<file path="src/rtl/mips_multicycle_control.sv">
// mips_multicycle_control: multicycle MIPS control FSM sequencing fetch, decode,
// execute, memory and write-back over a shared ALU and a single memory port.
// Memory waits are bounded by a TIMEOUT_W-bit counter; illegal instructions and
// bus timeouts park the FSM in a sticky TRAP state until reset.
// Optional feature: define MC_CTRL_JUMP_EN to decode J (opcode 000010) through a
// JUMP state; without it J traps as illegal and pc_src[1] stays 0.
module mips_multicycle_control #(
   parameter int unsigned TIMEOUT_W = 4,
   parameter int unsigned ALU_OP_W  = 3
) (
   input  logic                clk,
   input  logic                reset,
   input  logic [5:0]          opcode,
   input  logic [5:0]          func,
   input  logic                zero,
   input  logic                mem_ready,
   output logic                mem_req,
   output logic                mem_we,
   output logic                i_or_d,
   output logic                ir_write,
   output logic                pc_write,
   output logic [1:0]          pc_src,
   output logic                alu_src_a,
   output logic [1:0]          alu_src_b,
   output logic [ALU_OP_W-1:0] alu_op,
   output logic                reg_dst,
   output logic                reg_write,
   output logic                mem_to_reg,
   output logic                trap,
   output logic [1:0]          trap_cause
);

   localparam logic [5:0] OP_RTYPE = 6'b000000;
   localparam logic [5:0] OP_LW    = 6'b100011;
   localparam logic [5:0] OP_SW    = 6'b101011;
   localparam logic [5:0] OP_ADDI  = 6'b001000;
   localparam logic [5:0] OP_ADDIU = 6'b001001;
   localparam logic [5:0] OP_BEQ   = 6'b000100;
   localparam logic [1:0] CAUSE_ILLEGAL = 2'b01;
   localparam logic [1:0] CAUSE_TIMEOUT = 2'b10;
   // Last count value before all-ones; a low mem_ready here is the final allowed wait.
   localparam logic [TIMEOUT_W-1:0] WAIT_LAST = ~TIMEOUT_W'(1);

   typedef enum logic [2:0] {
      FETCH, DECODE, EXEC, MEMACC, WB, BRANCH, JUMP, TRAP
   } ctrlState;

   ctrlState             state;
   ctrlState             nextState;
   logic [TIMEOUT_W-1:0] waitCnt;
   logic [1:0]           nextCause;
   logic                 isRType, isLw, isSw, isAddi, isBeq;
   logic                 funcLegal, execLegal, memWait, timeoutHit;
   logic [2:0]           rAluOp;
   logic [2:0]           aluOpBase;
`ifdef MC_CTRL_JUMP_EN
   logic                 isJump;
   assign isJump = (opcode == 6'b000010);
`endif

   assign isRType    = (opcode == OP_RTYPE);
   assign isLw       = (opcode == OP_LW);
   assign isSw       = (opcode == OP_SW);
   assign isAddi     = (opcode == OP_ADDI) || (opcode == OP_ADDIU);
   assign isBeq      = (opcode == OP_BEQ);
   assign execLegal  = (isRType && funcLegal) || isLw || isSw || isAddi;
   assign memWait    = (state == FETCH) || (state == MEMACC);
   assign timeoutHit = memWait && !mem_ready && (waitCnt == WAIT_LAST);
   assign alu_op     = ALU_OP_W'(aluOpBase);

   // R-type function legality and ALU operation mapping
   always_comb begin
      funcLegal = 1'b1;
      rAluOp    = 3'b000;
      case (func)
         6'b100000, 6'b100001: rAluOp = 3'b000;
         6'b100010, 6'b100011: rAluOp = 3'b001;
         6'b100100:            rAluOp = 3'b010;
         6'b100101:            rAluOp = 3'b011;
         6'b000000:            rAluOp = 3'b100;
         6'b000010:            rAluOp = 3'b101;
         6'b101010:            rAluOp = 3'b110;
         6'b101011:            rAluOp = 3'b111;
         default:              funcLegal = 1'b0;
      endcase
   end

   // Next-state selection and trap cause for the transition into TRAP
   always_comb begin
      nextState = state;
      nextCause = 2'b00;
      case (state)
         FETCH: begin
            if (mem_ready) begin
               nextState = DECODE;
            end else if (timeoutHit) begin
               nextState = TRAP;
               nextCause = CAUSE_TIMEOUT;
            end
         end
         DECODE: begin
            if (execLegal) begin
               nextState = EXEC;
            end else if (isBeq) begin
               nextState = BRANCH;
`ifdef MC_CTRL_JUMP_EN
            end else if (isJump) begin
               nextState = JUMP;
`endif
            end else begin
               nextState = TRAP;
               nextCause = CAUSE_ILLEGAL;
            end
         end
         EXEC:   nextState = (isLw || isSw) ? MEMACC : WB;
         MEMACC: begin
            if (mem_ready) begin
               nextState = isSw ? FETCH : WB;
            end else if (timeoutHit) begin
               nextState = TRAP;
               nextCause = CAUSE_TIMEOUT;
            end
         end
         WB, BRANCH, JUMP: nextState = FETCH;
         TRAP:    nextState = TRAP;
         default: nextState = FETCH;
      endcase
   end

   // State register, memory wait counter and sticky trap flags
   always_ff @(posedge clk) begin
      if (reset) begin
         state      <= FETCH;
         waitCnt    <= '0;
         trap       <= 1'b0;
         trap_cause <= 2'b00;
      end else begin
         state <= nextState;
         if (memWait && (nextState == state)) begin
            waitCnt <= waitCnt + TIMEOUT_W'(1);
         end else begin
            waitCnt <= '0;
         end
         if ((nextState == TRAP) && (state != TRAP)) begin
            trap       <= 1'b1;
            trap_cause <= nextCause;
         end
      end
   end

   // Datapath controls decoded from the current state and instruction fields
   always_comb begin
      mem_req    = 1'b0;
      mem_we     = 1'b0;
      i_or_d     = 1'b0;
      ir_write   = 1'b0;
      pc_write   = 1'b0;
      pc_src     = 2'b00;
      alu_src_a  = 1'b0;
      alu_src_b  = 2'b00;
      aluOpBase  = 3'b000;
      reg_dst    = 1'b0;
      reg_write  = 1'b0;
      mem_to_reg = 1'b0;
      case (state)
         FETCH: begin
            mem_req   = 1'b1;
            alu_src_b = 2'b01;
            ir_write  = mem_ready;
            pc_write  = mem_ready;
         end
         DECODE: alu_src_b = 2'b11;
         EXEC: begin
            alu_src_a = 1'b1;
            if (isRType) begin
               aluOpBase = rAluOp;
            end else begin
               alu_src_b = 2'b10;
            end
         end
         MEMACC: begin
            mem_req = 1'b1;
            i_or_d  = 1'b1;
            mem_we  = isSw;
         end
         WB: begin
            reg_write  = 1'b1;
            reg_dst    = isRType;
            mem_to_reg = isLw;
         end
         BRANCH: begin
            alu_src_a = 1'b1;
            aluOpBase = 3'b001;
            pc_src    = 2'b01;
            pc_write  = zero;
         end
`ifdef MC_CTRL_JUMP_EN
         JUMP: begin
            pc_src   = 2'b10;
            pc_write = 1'b1;
         end
`endif
         default: ;
      endcase
   end

endmodule
</file>
<file path="config.mk">
export PLATFORM = asap7
export DESIGN_NAME = mips_multicycle_control
export DESIGN_NICKNAME = d
export VERILOG_FILES = /design/src/rtl/mips_multicycle_control.sv
export SDC_FILE = /design/constraint.sdc
export NUM_CORES = 1
export LEC_CHECK = 0
export BUFFER_PORTS_ARGS = -buffer_cell BUFx2_ASAP7_75t_R
export CAP_MARGIN = 5
export CORE_MARGIN = 1.2
export CORE_UTILIZATION = 54
export CORNER = TC
export CTS_CLUSTER_DIAMETER = 25
export DETAILED_ROUTE_END_ITERATION = 7
export GPL_ROUTABILITY_DRIVEN = 0
export PLACE_DENSITY_LB_ADDON = 0.08
export REMOVE_ABC_BUFFERS = 1
export SLEW_MARGIN = 15
export SYNTH_ARGS = -nofsm -noshare
export SYNTH_HDL_FRONTEND = slang
export SYNTH_SLANG_ARGS = --single-unit
</file>
<file path="constraint.sdc">
# times in ps, capacitances in fF
create_clock -name clk -period 736 [get_ports clk]
set_input_delay 147.2 -clock clk [delete_from_list [all_inputs] [get_ports clk]]
set_output_delay 147.2 -clock clk [all_outputs]
set_load 2 [all_outputs]
</file>
# Word level (Yosys, flattened, before mapping)
# Index checks and enable logic that the tools add are counted.
totals:
  reg_bits: 10
  input_bits: 16
  output_inout_bits: 19
  wordCells: 81
op_classes:
  addsub: 1
  n_eq_ne: 25
  n_mux: 29
  bitwise_logic: 1
  reduce_logical: 21
ops:
  columns: ["op", "count"]
  rows:
  - ["6-bit == test (second input constant)", 10]
  - ["3-bit 2-to-1 mux", 7]
  - ["3-bit one-hot mux with 7 select lines", 1]
  - ["3-bit one-hot mux with 6 select lines", 1]
  - ["3-bit == test (second input constant)", 5]
  - ["6-bit by 4-bit == test with 1-bit output (second input constant)", 2]
  - ["6-bit zero test", 2]
  - ["1-bit 2-to-1 mux", 12]
  - ["10-bit OR reduction", 1]
  - ["2-bit 2-to-1 mux", 4]
  - ["2-bit OR reduction", 4]
  - ["3-bit by 2-bit == test with 1-bit output (second input constant)", 2]
  - ["6-bit by 2-bit == test with 1-bit output (second input constant)", 1]
  - ["6-bit by 3-bit == test with 1-bit output (second input constant)", 1]
  - ["1-bit logical OR", 6]
  - ["2-bit one-hot mux with 3 select lines", 1]
  - ["3-bit one-hot mux with 2 select lines", 1]
  - ["1-bit logical AND", 5]
  - ["4-bit by 1-bit adder with 4-bit output (second input constant)", 1]
  - ["4-bit == test (second input constant)", 1]
  - ["2-bit one-hot mux with 2 select lines", 1]
  - ["3-bit by 1-bit == test with 1-bit output (second input constant)", 1]
  - ["3-bit == test", 1]
  - ["3-bit zero test", 1]
  - ["other kinds (5)", 5]

# Depth between registers and ports, before layout
# Gate-level depths: netlist (run 1).
depth:
  word_depth: 13
  depth_mapped: 8
  mapped_depth_nobuf: 7

# Worst setup path before layout (run 1)
# Ideal clock, no wire load.
synth_timing:
  path_kind: "input-to-output"
  startpoint: "input port opcode[5]"
  endpoint: "output port alu_op[1]"
  arrival_ps: 296.9
  required_ps: 588.8
  path_slack_ps: 291.9
  path_stages: 5
  path_buffers: 0
  cell_sequence: "OR2x2 OR5x1 NOR2x1 AND2x2 AND3x1"
synth_via:
  elab_chain_cells: 3
synth_rtl:
  columns: ["item", "line_no", "source"]
  rows:
  - ["start: declaration", "13", "input logic [5:0] opcode,"]
  - ["6-bit zero test", "61", "assign isRType = (opcode == OP_RTYPE);"]
  - ["3-bit 2-to-1 mux", "175", "if (isRType) begin"]
  - ["3-bit one-hot mux with 2 select lines", "165", "case (state)"]
  - ["end: declaration", "25", "output logic [ALU_OP_W-1:0] alu_op,"]
# Every way passes these cells.

# Worst setup path in the final report (run 1)
layout_timing:
  startpoint: "input port opcode[5]"
  endpoint: "output port alu_op[2]"
# Same word-level chain as after synthesis.

==> metrics.md, run 1 <==
| Metric | Value |
|---|---|
| Core Rows | `16` |
| Setup crit end kind | `output pin` |
| CP most frequent cell | `BUFx2` |
| GR M3 Demand/Resource | `11.59%` |
| Final Setup Violations | `0` |
| CP Data Required Time | `589 ps` |
| #FFs+latches synth | `10` |
| Largest net degree at the start of global routing | `11` |
| Initial Utilization | `60.32%` |
| I/O Pins | `35` |
| GRT M2 Usage | `12.26%` |
| Post-cts sizing count | `0` |
| XOR/XNOR share of the synthesized area | `3.976%` |
| Mapped Cells | `108` |
| Most common cell in the netlist | `INVx1` |
| DR iter-0 viols | `12` |
| Critical path cell sequence | `BUFx2, OR2x2, OR5x1, NOR2x1, AND2x2, OA211x2, BUFx2` |
| Worst path max stage delay | `57 ps` |
| CP Max Fanout | `3` |
| DRC Markers | `0` |
| Die height | `7.133 µm` |
| Dominant delay contributor by cell family on the critical path | `simple AND/OR/NAND/NOR gates` |
| Main combinational cell family by area after synthesis | `simple AND/OR/NAND/NOR gates` |
| Total power draw | `60.60 µW` |
| H-tree depth | `1` |
| Simple-gate portion of the synthesized area | `41.33%` |
| Final #Nets | `157` |
| GRT Util Overall | `6.157%` |
| Adder-cell area share of the yosys netlist | `0%` |
| Synth Cell Area | `12.10 µm²` |
| Ant. Diodes | `0` |
| Sink Count | `10` |
| RR Endpoint | `waitCnt[2]` |
| Worst vdd ir | `1.347 mV` |
| Count of final hold-check violations | `0` |
| Most Crowded Layer GR | `M2` |
| Min-delay src | `trap_cause[0]` |
| Final core occ | `75.80%` |
| Die area | `50.88 µm²` |
| DR vias | `1025` |
| Crit path time final | `485.1 ps` |
| Max Fclk | `2062 MHz` |
| Core Region | `20.06 µm²` |
| CTS root buf | `BUFx2` |
| Hold depth | `2` |
| Longest Clk Path Bufs | `2` |
| RSZ-0062 raised after global routing | `no` |
| Hpwl dp | `211.4 µm` |
| Post-CTS Hold Fix Bufs | `0` |
| DRT Pass-1 Iters | `2` |
| Clock Skews | `2.273 ps` |
| Reg2Reg Setup Slack | `428 ps` |
| Area leader, netlist | `DFFHQNx1` |
| Pwr Density | `3985 nW/µm²` |
| Clk Latency, worst-skew pair | `40 ps` |
| Predominant post-synthesis flop cell | `DFFHQNx1` |
| Vias per inst | `5.959` |
| Share of layout cells above drive strength 1 | `45.71%` |
| Synth cell types | `34` |
| Setup TNS | `0 ps` |
| First-pass GRT wire length | `403 µm` |
| Hold worst-path end | `trap_cause[0]` |
| Die X | `7.133 µm` |
| Worst slew margin | `73.65%` |
| Placed cell count | `168` |
| Fill cells | `120` |
| CP max stage cell | `OR5x1` |
| Hold Path Class | `register to register` |
| Post-synthesis compound-gate area fraction | `19.04%` |
| Post-DRT Antenna Nets | `0` |
| WL final | `245 µm` |
| Worst path arrival time | `338 ps` |
| Total grt overflow | `0` |
| Avg Inst Size Synth | `0.1120 µm²` |
| DR WL/cell | `1.424 µm` |
| Fin cells | `172` |
| Worst Reg-to-Reg Cells | `7` |
| Area after DPL | `14.87 µm²` |
| Setup Crit Path Kind | `input pin to output pin` |
| Synth top cells by count | `INVx1 (18), DFFHQNx1 (10), AND2x2 (9)` |
| Syn. warnings | `1` |
| Fraction of registers with async set/reset | `0%` |
| CTS tree | `built` |
| Num CTS Buffers | `3` |
| Synthesis-to-finish area growth | `25.67%` |
| Vias in the first global route | `1005` |
| Largest cells by area after synthesis | `DFFHQNx1 (24%), AND2x2 (6.5%), INVx1 (6.5%)` |
| PortBufs | `33` |
| Max_cap viols | `0` |
| Critical path startpoint category | `input pin` |
| Top-area cell type share of the netlist area | `24.10%` |
| M4 global-route usage | `2.477%` |
| Pleak | `13.71 nW` |
| Slew @ Worst Pin | `84.31 ps` |
| Final instance area | `15.21 µm²` |
| Post-synthesis sequential area ratio | `24.10%` |
| Worst-path clk slew | `20 ps` |
| Post-CTS Setup Bufs | `0` |
| Status | `finished clean` |
| Tcrit/Tclk final | `65.90%` |
| Final Max Tran Viols | `0` |
| WP buf/inv | `2` |
| Worst r2r src | `state[1]` |
-- registers in the layout (all words and copies together) (netlist names) --
signal and flops:
state 3, trap 1, waitCnt 4, trap_cause 2
-- kinds of logic (layout without fill, tap and decap cells) --
family | after synthesis | count (layout)
AND/OR/NAND/NOR | 50 | 50
buffers and inverters | 23 | 55
AO/OA/AOI/OAI | 21 | 21
flip-flops | 10 | 10
XOR/XNOR | 3 | 3
other | 1 | 1
-- placed cells by master (no fill, tap or decap), types with 2 or more instances in the layout --
master    count
AND2x2        9
AND3x1        7
AND4x1        4
AO21x1        7
AO32x1        3
BUFx2        36
DFFHQNx1     10
INVx1        18
NAND2x1       3
NOR2x1        6
OA211x2       2
OA21x2        3
OAI21x1       2
OR2x2         4
OR3x1         6
OR5x1         2
XOR2x2        2
-- stage by stage --
stage | worst slack (ps) | hold slack, ps
global route | 245.3 | 65.51
CTS | 251.1 | 64.00
finish | 250.9 | 63.72
detailed placement | 251.6 | 63.92
floorplan | 291.9 | 61.30
global placement | 253.2 | 62.44
-- worst max-delay path by stage --
stage	start	endpoint	slack (ps)	cells after the start
floorplan	opcode[5]	alu_op[1]	292	5
global placement	opcode[5]	alu_op[2]	253	7
detailed placement	opcode[5]	alu_op[2]	252	7
CTS	opcode[5]	alu_op[2]	251	7
global route	opcode[5]	alu_op[2]	245	7
finish	opcode[5]	alu_op[2]	251	7
-- area by class of cell --
| cell class | instances | area, µm² | area share (%) |
|---|---|---|---|
| Sequential cell | 10 | 2.916 | 19.18 |
| Inverter | 18 | 0.7873 | 5.177 |
| Timing Repair Buffer | 33 | 2.406 | 15.82 |
| Tap cell | 32 | 0.9331 | 6.136 |
| Clock buffer | 4 | 0.3353 | 2.205 |
| Multi-Input combinational cell | 74 | 7.786 | 51.20 |
| Tie cell | 1 | 0.04374 | 0.2876 |
-- layer usage --
metal	wire length [µm]	up-vias	share of wire, %
M6	0	0	0
M1	-	435	-
M2	89	507	36
M7	0	-	0
M3	111	58	45
M5	24	0	9.8
M4	20	25	8.2
-- worst reg2reg max path: cells and delay by family (launching register included) --
kind,cells,stage delay (ps)
buf+inv,1,20
simple gates,5,163
flops,1,81
compound gates,1,32
-- power by group --
group	total, mW	internal [mW]	switching, mW	leakage (nW)
Sequential	0.0220	0.0190	0.00301	2.21
Combinational	0.0264	0.0131	0.0133	11.2
Clock	0.0122	0.00664	0.00558	0.341
Power figures use the tool's default switching activity.
==> run 2, diff against run 1 <==
CORE_ASPECT_RATIO = 1.5   (was default)
CORE_UTILIZATION = 45   (was 54)
clock period = 390 ps   (was 736 ps; I/O delays follow)
==> metrics.md, run 2 (synthesis gave the netlist of run 1 again) <==
| Metric | Value |
|---|---|
| Status | `finished clean` |
| Hold Path Class | `input pin to register` |
| Total power draw | `108.7 µW (+79%)` |
| Register with the most flip-flops | `waitCnt` |
| CTS root buf | `BUFx2` |
| WL final | `251 µm (+2.4%)` |
| Clk pwr share | `15.9% (-4.3 points)` |
| First-pass GRT wire length | `432 µm (+7.2%)` |
| Worst path max stage delay | `56 ps (about the same)` |
| Setup TNS | `0 ps (unchanged)` |
| Switch Pwr | `40.16 µW (+83%)` |
| Sw Ratio | `36.95% (+0.82 points)` |
| Tcrit/Tclk final | `88.65%` |
| Commonest non-fill, non-tap cell in the layout | `BUFx2` |
| Largest net degree at the start of global routing | `11 (unchanged)` |
| DRC Markers | `0 (unchanged)` |
| Critical path startpoint category | `input pin` |
| CP Data Required Time | `312 ps (-277 ps)` |
| WP buf/inv | `2 (unchanged)` |
| RSZ-0062 raised after global routing | `no` |
| CP Max Fanout | `3 (unchanged)` |
| Placed cell count | `180 (+7.1%)` |
| DR vias | `1006 (-1.9%)` |
| Pleak | `13.58 nW (-0.99%)` |
| Comb pwr share | `45.3% (+1.8 points)` |
| Max_cap viols | `0 (unchanged)` |
| Final Setup Violations | `0 (unchanged)` |
| GRT Util Overall | `5.805% (-0.35 points)` |
| DR WL/cell | `1.372 µm (-3.7%)` |
| Crit path time final | `345.7 ps` |
| CP most frequent cell | `BUFx2` |
| Post-CTS Setup Bufs | `0 (unchanged)` |
| Multi-input gate area | `7.786 µm² (unchanged)` |
| Worst vdd ir | `2.786 mV (+110%)` |
| Worst path arrival time | `268 ps (-70 ps)` |
| Worst slew margin | `71.74% (-1.9 points)` |
| Slew @ Worst Pin | `90.43 ps (+6.126 ps)` |
| Fin cells | `183 (+6.4%)` |
| Clock Skews | `2.126 ps (-0.1467 ps)` |
| DRT Pass-1 Iters | `2 (unchanged)` |
| Final setup margin | `44.27 ps (-206.7 ps)` |
| Total grt overflow | `0 (unchanged)` |
| Die height | `8.751 µm (+23%)` |
| Dominant delay contributor by cell family on the critical path | `simple AND/OR/NAND/NOR gates` |
| PortBufs | `33 (unchanged)` |
| DR iter-0 viols | `48 (+36)` |
| CTS tree | `built` |
| Initial Utilization | `48.99% (-11 points)` |
| Critical path cell sequence | `BUFx2, OR2x2, OR5x1, NOR2x1, AND2x2, OA211x2, BUFx2` |
| Ant. Diodes | `0 (unchanged)` |
| Pwr Density | `7040 nW/µm² (+77%)` |
| Hold depth | `2 (unchanged)` |
| Core Region | `24.70 µm² (+23%)` |
| H-tree depth | `1 (unchanged)` |
| Vias in the first global route | `1058 (+5.3%)` |
| Top Registers | `waitCnt (4), state (3), trap_cause (2)` |
| Post-CTS Hold Fix Bufs | `0 (unchanged)` |
| Post-cts sizing count | `0 (unchanged)` |
| Hpwl dp | `219.1 µm (+3.6%)` |
| Count of final hold-check violations | `0 (unchanged)` |
| Sink Count | `10 (unchanged)` |
| Longest Clk Path Bufs | `2 (unchanged)` |
| Die X | `6.634 µm (-7.0%)` |
| Final #Nets | `157 (unchanged)` |
| Worst Reg-to-Reg Cells | `7 (unchanged)` |
| Dpl ws | `33.26 ps (-218.4 ps)` |
| Num CTS Buffers | `3 (unchanged)` |
| Reg power frac | `38.7% (+2.4 points)` |
| Share of layout cells above drive strength 1 | `45.32% (-0.39 points)` |
| Worst-path clk slew | `18 ps (-2 ps)` |
| Final Max Tran Viols | `0 (unchanged)` |
| I/O Pins | `35 (unchanged)` |
| Vias per inst | `5.497 (-7.8%)` |
| Reg area | `2.916 µm² (unchanged)` |
| Core Rows | `22 (+6)` |
| Final instance area | `15.44 µm² (+1.5%)` |
| Die area | `58.05 µm² (+14%)` |
| Max Fclk | `2892 MHz` |
| Most frequent cells in the layout | `BUFx2 (36), INVx1 (18), DFFHQNx1 (10)` |
| WP depth | `7 (unchanged)` |
| CP max stage cell | `OR5x1` |
| Synthesis-to-finish area growth | `27.59%` |
| Post-DRT Antenna Nets | `0 (unchanged)` |
| Area after DPL | `15.22 µm² (+2.4%)` |
| Max reg flops | `4 (unchanged)` |
| Internal power | `68.52 µW (+77%)` |
| Fill cells | `158 (+32%)` |
| Clk Latency, worst-skew pair | `39 ps (about the same)` |
| Setup Crit Path Kind | `input pin to output pin` |
| Setup crit end kind | `output pin` |
[run 2: cell types whose count changed in the layout (fill, tap and decap cells not counted)]
cell / before / now
BUFx4f: 1 / 0
[run 2: metal layers]
metal,vias up,global-route usage (%),wire length (µm)
M2,502,9.707,81
M3,52,12.51,131
M1,434,-,-
M7,-,0,0
M6,0,0,0
M5,0,3.893,16
M4,18,2.079,21
[run 2: final cells by class]
type / instances / share of cell area, %
Timing Repair Buffer: 33 / 15.58
Inverter: 18 / 5.099
Clock buffer: 3 / 1.416
Sequential cell: 10 / 18.89
Multi-Input combinational cell: 74 / 50.42
Tap cell: 44 / 8.310
Tie cell: 1 / 0.2833
[run 2: path summary, 6_finish.rpt]
check / start / end / slack (ps)
setup / recovery: opcode[5] / alu_op[2] / 44
setup reg to reg: state[1] / waitCnt[2] / 78
hold reg to reg: trap_cause[0] / trap_cause[0] / 63
hold / removal: reset / state[0] / 59
[run 2: through the flow]
stage / hold slack (ps) / utilization, %
6_report: 58.77 / 62.51
5_1_grt: 58.56 / 62.51
4_1_cts: 58.11 / 62.51
3_5_place_dp: 63.81 / 61.63
3_3_place_gp: 63.45 / 61.63
2_1_floorplan: 61.30 / -
[run 2: power by group through the flow]
stage / logic (mW) / registers (mW) / clock network (mW)
final: 0.0493 / 0.0421 / 0.0173
after global routing: 0.0521 / 0.0425 / 0.0182
after CTS: 0.0498 / 0.0420 / 0.0174
after detailed placement: 0.0496 / 0.0431 / 0
after global placement: 0.0494 / 0.0430 / 0
after floorplan: 0.0364 / 0.0422 / 0
==> run 3, diff against run 2 <==
ABC_AREA = 1   (was default)
CORE_UTILIZATION = 57   (was 45)
clock period = 422 ps   (was 390 ps; I/O delays follow)
==> metrics.md, run 3 <==
| Metric | Value |
|---|---|
| Post-DRT Antenna Nets | `0 (unchanged)` |
| Max Fclk | `2889 MHz` |
| Worst path arrival time | `262 ps (-6 ps)` |
| Final #Nets | `194 (+24%)` |
| Crit path time final | `346.1 ps` |
| Worst Reg-to-Reg Cells | `8 (+1)` |
| Ant. Diodes | `0 (unchanged)` |
| CTS root buf | `BUFx2` |
| DR vias | `1191 (+18%)` |
| Predominant post-synthesis flop cell | `DFFHQNx1` |
| Largest net degree at the start of global routing | `10 (-1)` |
| Avg Inst Size Synth | `0.1071 µm² (-4.5%)` |
| M4 routed WL | `29 µm (+38%)` |
| CP Data Required Time | `338 ps (+26 ps)` |
| Sink Count | `10 (unchanged)` |
| Synth Cell Area | `15.63 µm² (+29%)` |
| Commonest non-fill, non-tap cell in the layout | `BUFx2` |
| Multi-input gate area | `10.64 µm² (+37%)` |
| Sw Ratio | `49.85% (+13 points)` |
| Final Max Tran Viols | `0 (unchanged)` |
| Status | `finished clean` |
| Fill cells | `176 (+11%)` |
| DRT M2 WL | `82 µm (+1.2%)` |
| Die area | `58.83 µm² (+1.3%)` |
| Initial Utilization | `59.75% (+11 points)` |
| Register with the most flip-flops | `waitCnt` |
| WL final | `294 µm (+17%)` |
| Top-area cell type share of the netlist area | `18.66% (-5.4 points)` |
| Total grt overflow | `0 (unchanged)` |
| Clk pwr share | `11.5% (-4.4 points)` |
| Reg area | `2.916 µm² (unchanged)` |
| Max_cap viols | `0 (unchanged)` |
| DR iter-0 viols | `2 (-96%)` |
| Synthesis-to-finish area growth | `21.92%` |
| Setup Crit Path Kind | `register to output pin` |
| Clock Skews | `2.386 ps (+0.2600 ps)` |
| I/O Pins | `35 (unchanged)` |
| Comb pwr share | `61.7% (+16 points)` |
| #FFs+latches synth | `10 (unchanged)` |
| Switch Pwr | `92.72 µW (+130%)` |
| Post-cts sizing count | `0 (unchanged)` |
| GRT Util Overall | `6.502% (+0.70 points)` |
| Post-CTS Hold Fix Bufs | `0 (unchanged)` |
| Die height | `8.813 µm (+0.71%)` |
| Hold depth | `1 (-1)` |
| Post-synthesis sequential area ratio | `18.66% (-5.4 points)` |
| Most common cell in the netlist | `INVx1` |
| PortBufs | `33 (unchanged)` |
| Clk Latency, worst-skew pair | `40 ps (about the same)` |
| Fin cells | `223 (+22%)` |
| Fraction of registers with async set/reset | `0% (unchanged)` |
| Worst vdd ir | `4.027 mV (+45%)` |
| Top Registers | `waitCnt (4), state (3), trap_cause (2)` |
| Largest cells by area after synthesis | `DFFHQNx1 (19%), AOI21x1 (10%), NOR2x1 (9.0%)` |
| Longest Clk Path Bufs | `2 (unchanged)` |
| Setup crit end kind | `output pin` |
| Worst-path clk slew | `20 ps (+3 ps)` |
| Die X | `6.675 µm (+0.62%)` |
| Pleak | `15.56 nW (+15%)` |
| Core Region | `26.16 µm² (+5.9%)` |
| Synth cell types | `24 (-29%)` |
| Post-CTS Setup Bufs | `0 (unchanged)` |
| Wire length on M3 | `159 µm (+21%)` |
| Hold Path Class | `register to register` |
| DRT Pass-1 Iters | `2 (unchanged)` |
| Count of final hold-check violations | `0 (unchanged)` |
| Worst slew margin | `73.23% (+1.5 points)` |
| CP Max Fanout | `9 (+6)` |
| Tcrit/Tclk final | `82.01%` |
| Area leader, netlist | `DFFHQNx1` |
| Hpwl dp | `267.8 µm (+22%)` |
| Vias in the first global route | `1179 (+11%)` |
| Max reg flops | `4 (unchanged)` |
| First-pass GRT wire length | `487 µm (+13%)` |
| Setup TNS | `0 ps (unchanged)` |
| CP max stage cell | `DFFHQNx1` |
| Vias per inst | `5.341 (-2.8%)` |
| Share of layout cells above drive strength 1 | `32.20% (-13 points)` |
| Mapped Cells | `146 (+35%)` |
| DR WL/cell | `1.318 µm (-3.9%)` |
| H-tree depth | `1 (unchanged)` |
| Reg power frac | `26.8% (-12 points)` |
| DRC Markers | `0 (unchanged)` |
| Most frequent cells in the layout | `BUFx2 (36), INVx1 (30), NOR2x1 (16)` |
| RSZ-0062 raised after global routing | `no` |
| Worst path max stage delay | `85 ps (+29 ps)` |
| Syn. warnings | `1 (unchanged)` |
| Placed cell count | `219 (+22%)` |
| Final Setup Violations | `0 (unchanged)` |
| CTS tree | `built` |
| Synth top cells by count | `INVx1 (30), NOR2x1 (16), AOI21x1 (14)` |
| Internal power | `93.25 µW (+36%)` |
| Critical path startpoint category | `register` |
| Critical path cell sequence | `INVx1, NOR2x1, AND2x2, AO21x1, BUFx2` |
| Core Rows | `23 (+4.5%)` |
| Slew @ Worst Pin | `85.65 ps (-4.781 ps)` |
| Pwr Density | `9759 nW/µm² (+39%)` |
| Num CTS Buffers | `3 (unchanged)` |
[run 3: worst paths after layout]
check                           startpoint         end  slack, ps
worst max-delay path              state[2]    pc_write         76
worst min-delay path                  trap        trap         54
worst max register to register    state[0]  waitCnt[1]        113
worst min register to register        trap        trap         54
[run 3: kinds of logic after synthesis]
group / count (synthesis) / share of synthesized area, %
simple gates: 61 / 40.30
flops: 10 / 18.66
buf+inv: 37 / 12.97
compound gates: 34 / 24.72
xor+xnor: 3 / 3.078
other cells: 1 / 0.2799
[run 3: layout make-up]
class	instances	area share, %
Multi-Input combinational cell	98	55.85
Sequential cell	10	15.30
Timing Repair Buffer	33	12.62
Inverter	31	7.192
Tap cell	46	7.039
Clock buffer	4	1.760
Tie cell	1	0.2295
[run 3: power by group through the flow]
stage          logic (mW)  clock network [mW]  registers (mW)
2_1_floorplan      0.0915                   0          0.0498
3_3_place_gp        0.114                   0          0.0506
3_5_place_dp        0.116                   0          0.0509
4_1_cts             0.116              0.0219          0.0497
5_1_grt             0.122              0.0229          0.0504
6_report            0.115              0.0214          0.0498
[run 3: metal layers]
| layer | vias to the layer above | track usage, % | part of all wire (%) |
|---|---|---|---|
| M2 | 598 | 11.42 | 28 |
| M3 | 59 | 14.41 | 54 |
| M6 | 0 | 0 | 0 |
| M7 | - | 0 | 0 |
| M1 | 514 | - | - |
| M5 | 0 | 3.863 | 7.8 |
| M4 | 20 | 1.696 | 9.9 |
[run 3: worst max-delay path: cells and delay by family, from the launching register on]
kind,cells,cell delay [ps]
compound gates,1,22
buf+inv,2,61
simple gates,2,52
flops,1,85
[run 3: per-stage QoR]
stage | setup WS, ps | area (µm²) | power [mW] | utilization [%] | hold WS, ps
finish | 75.90 | 19.06 | 0.1860 | 72.85 | 53.60
global route | 60.95 | 19.06 | 0.1948 | 72.85 | 56.36
CTS | 74.17 | 19.06 | 0.1877 | 72.85 | 54.04
detailed placement | 87.52 | 18.72 | 0.1668 | 71.57 | 53.88
global placement | 90.70 | 18.72 | 0.1651 | 71.57 | 53.18
floorplan | 127.5 | 14.97 | 0.1414 | - | 50.97
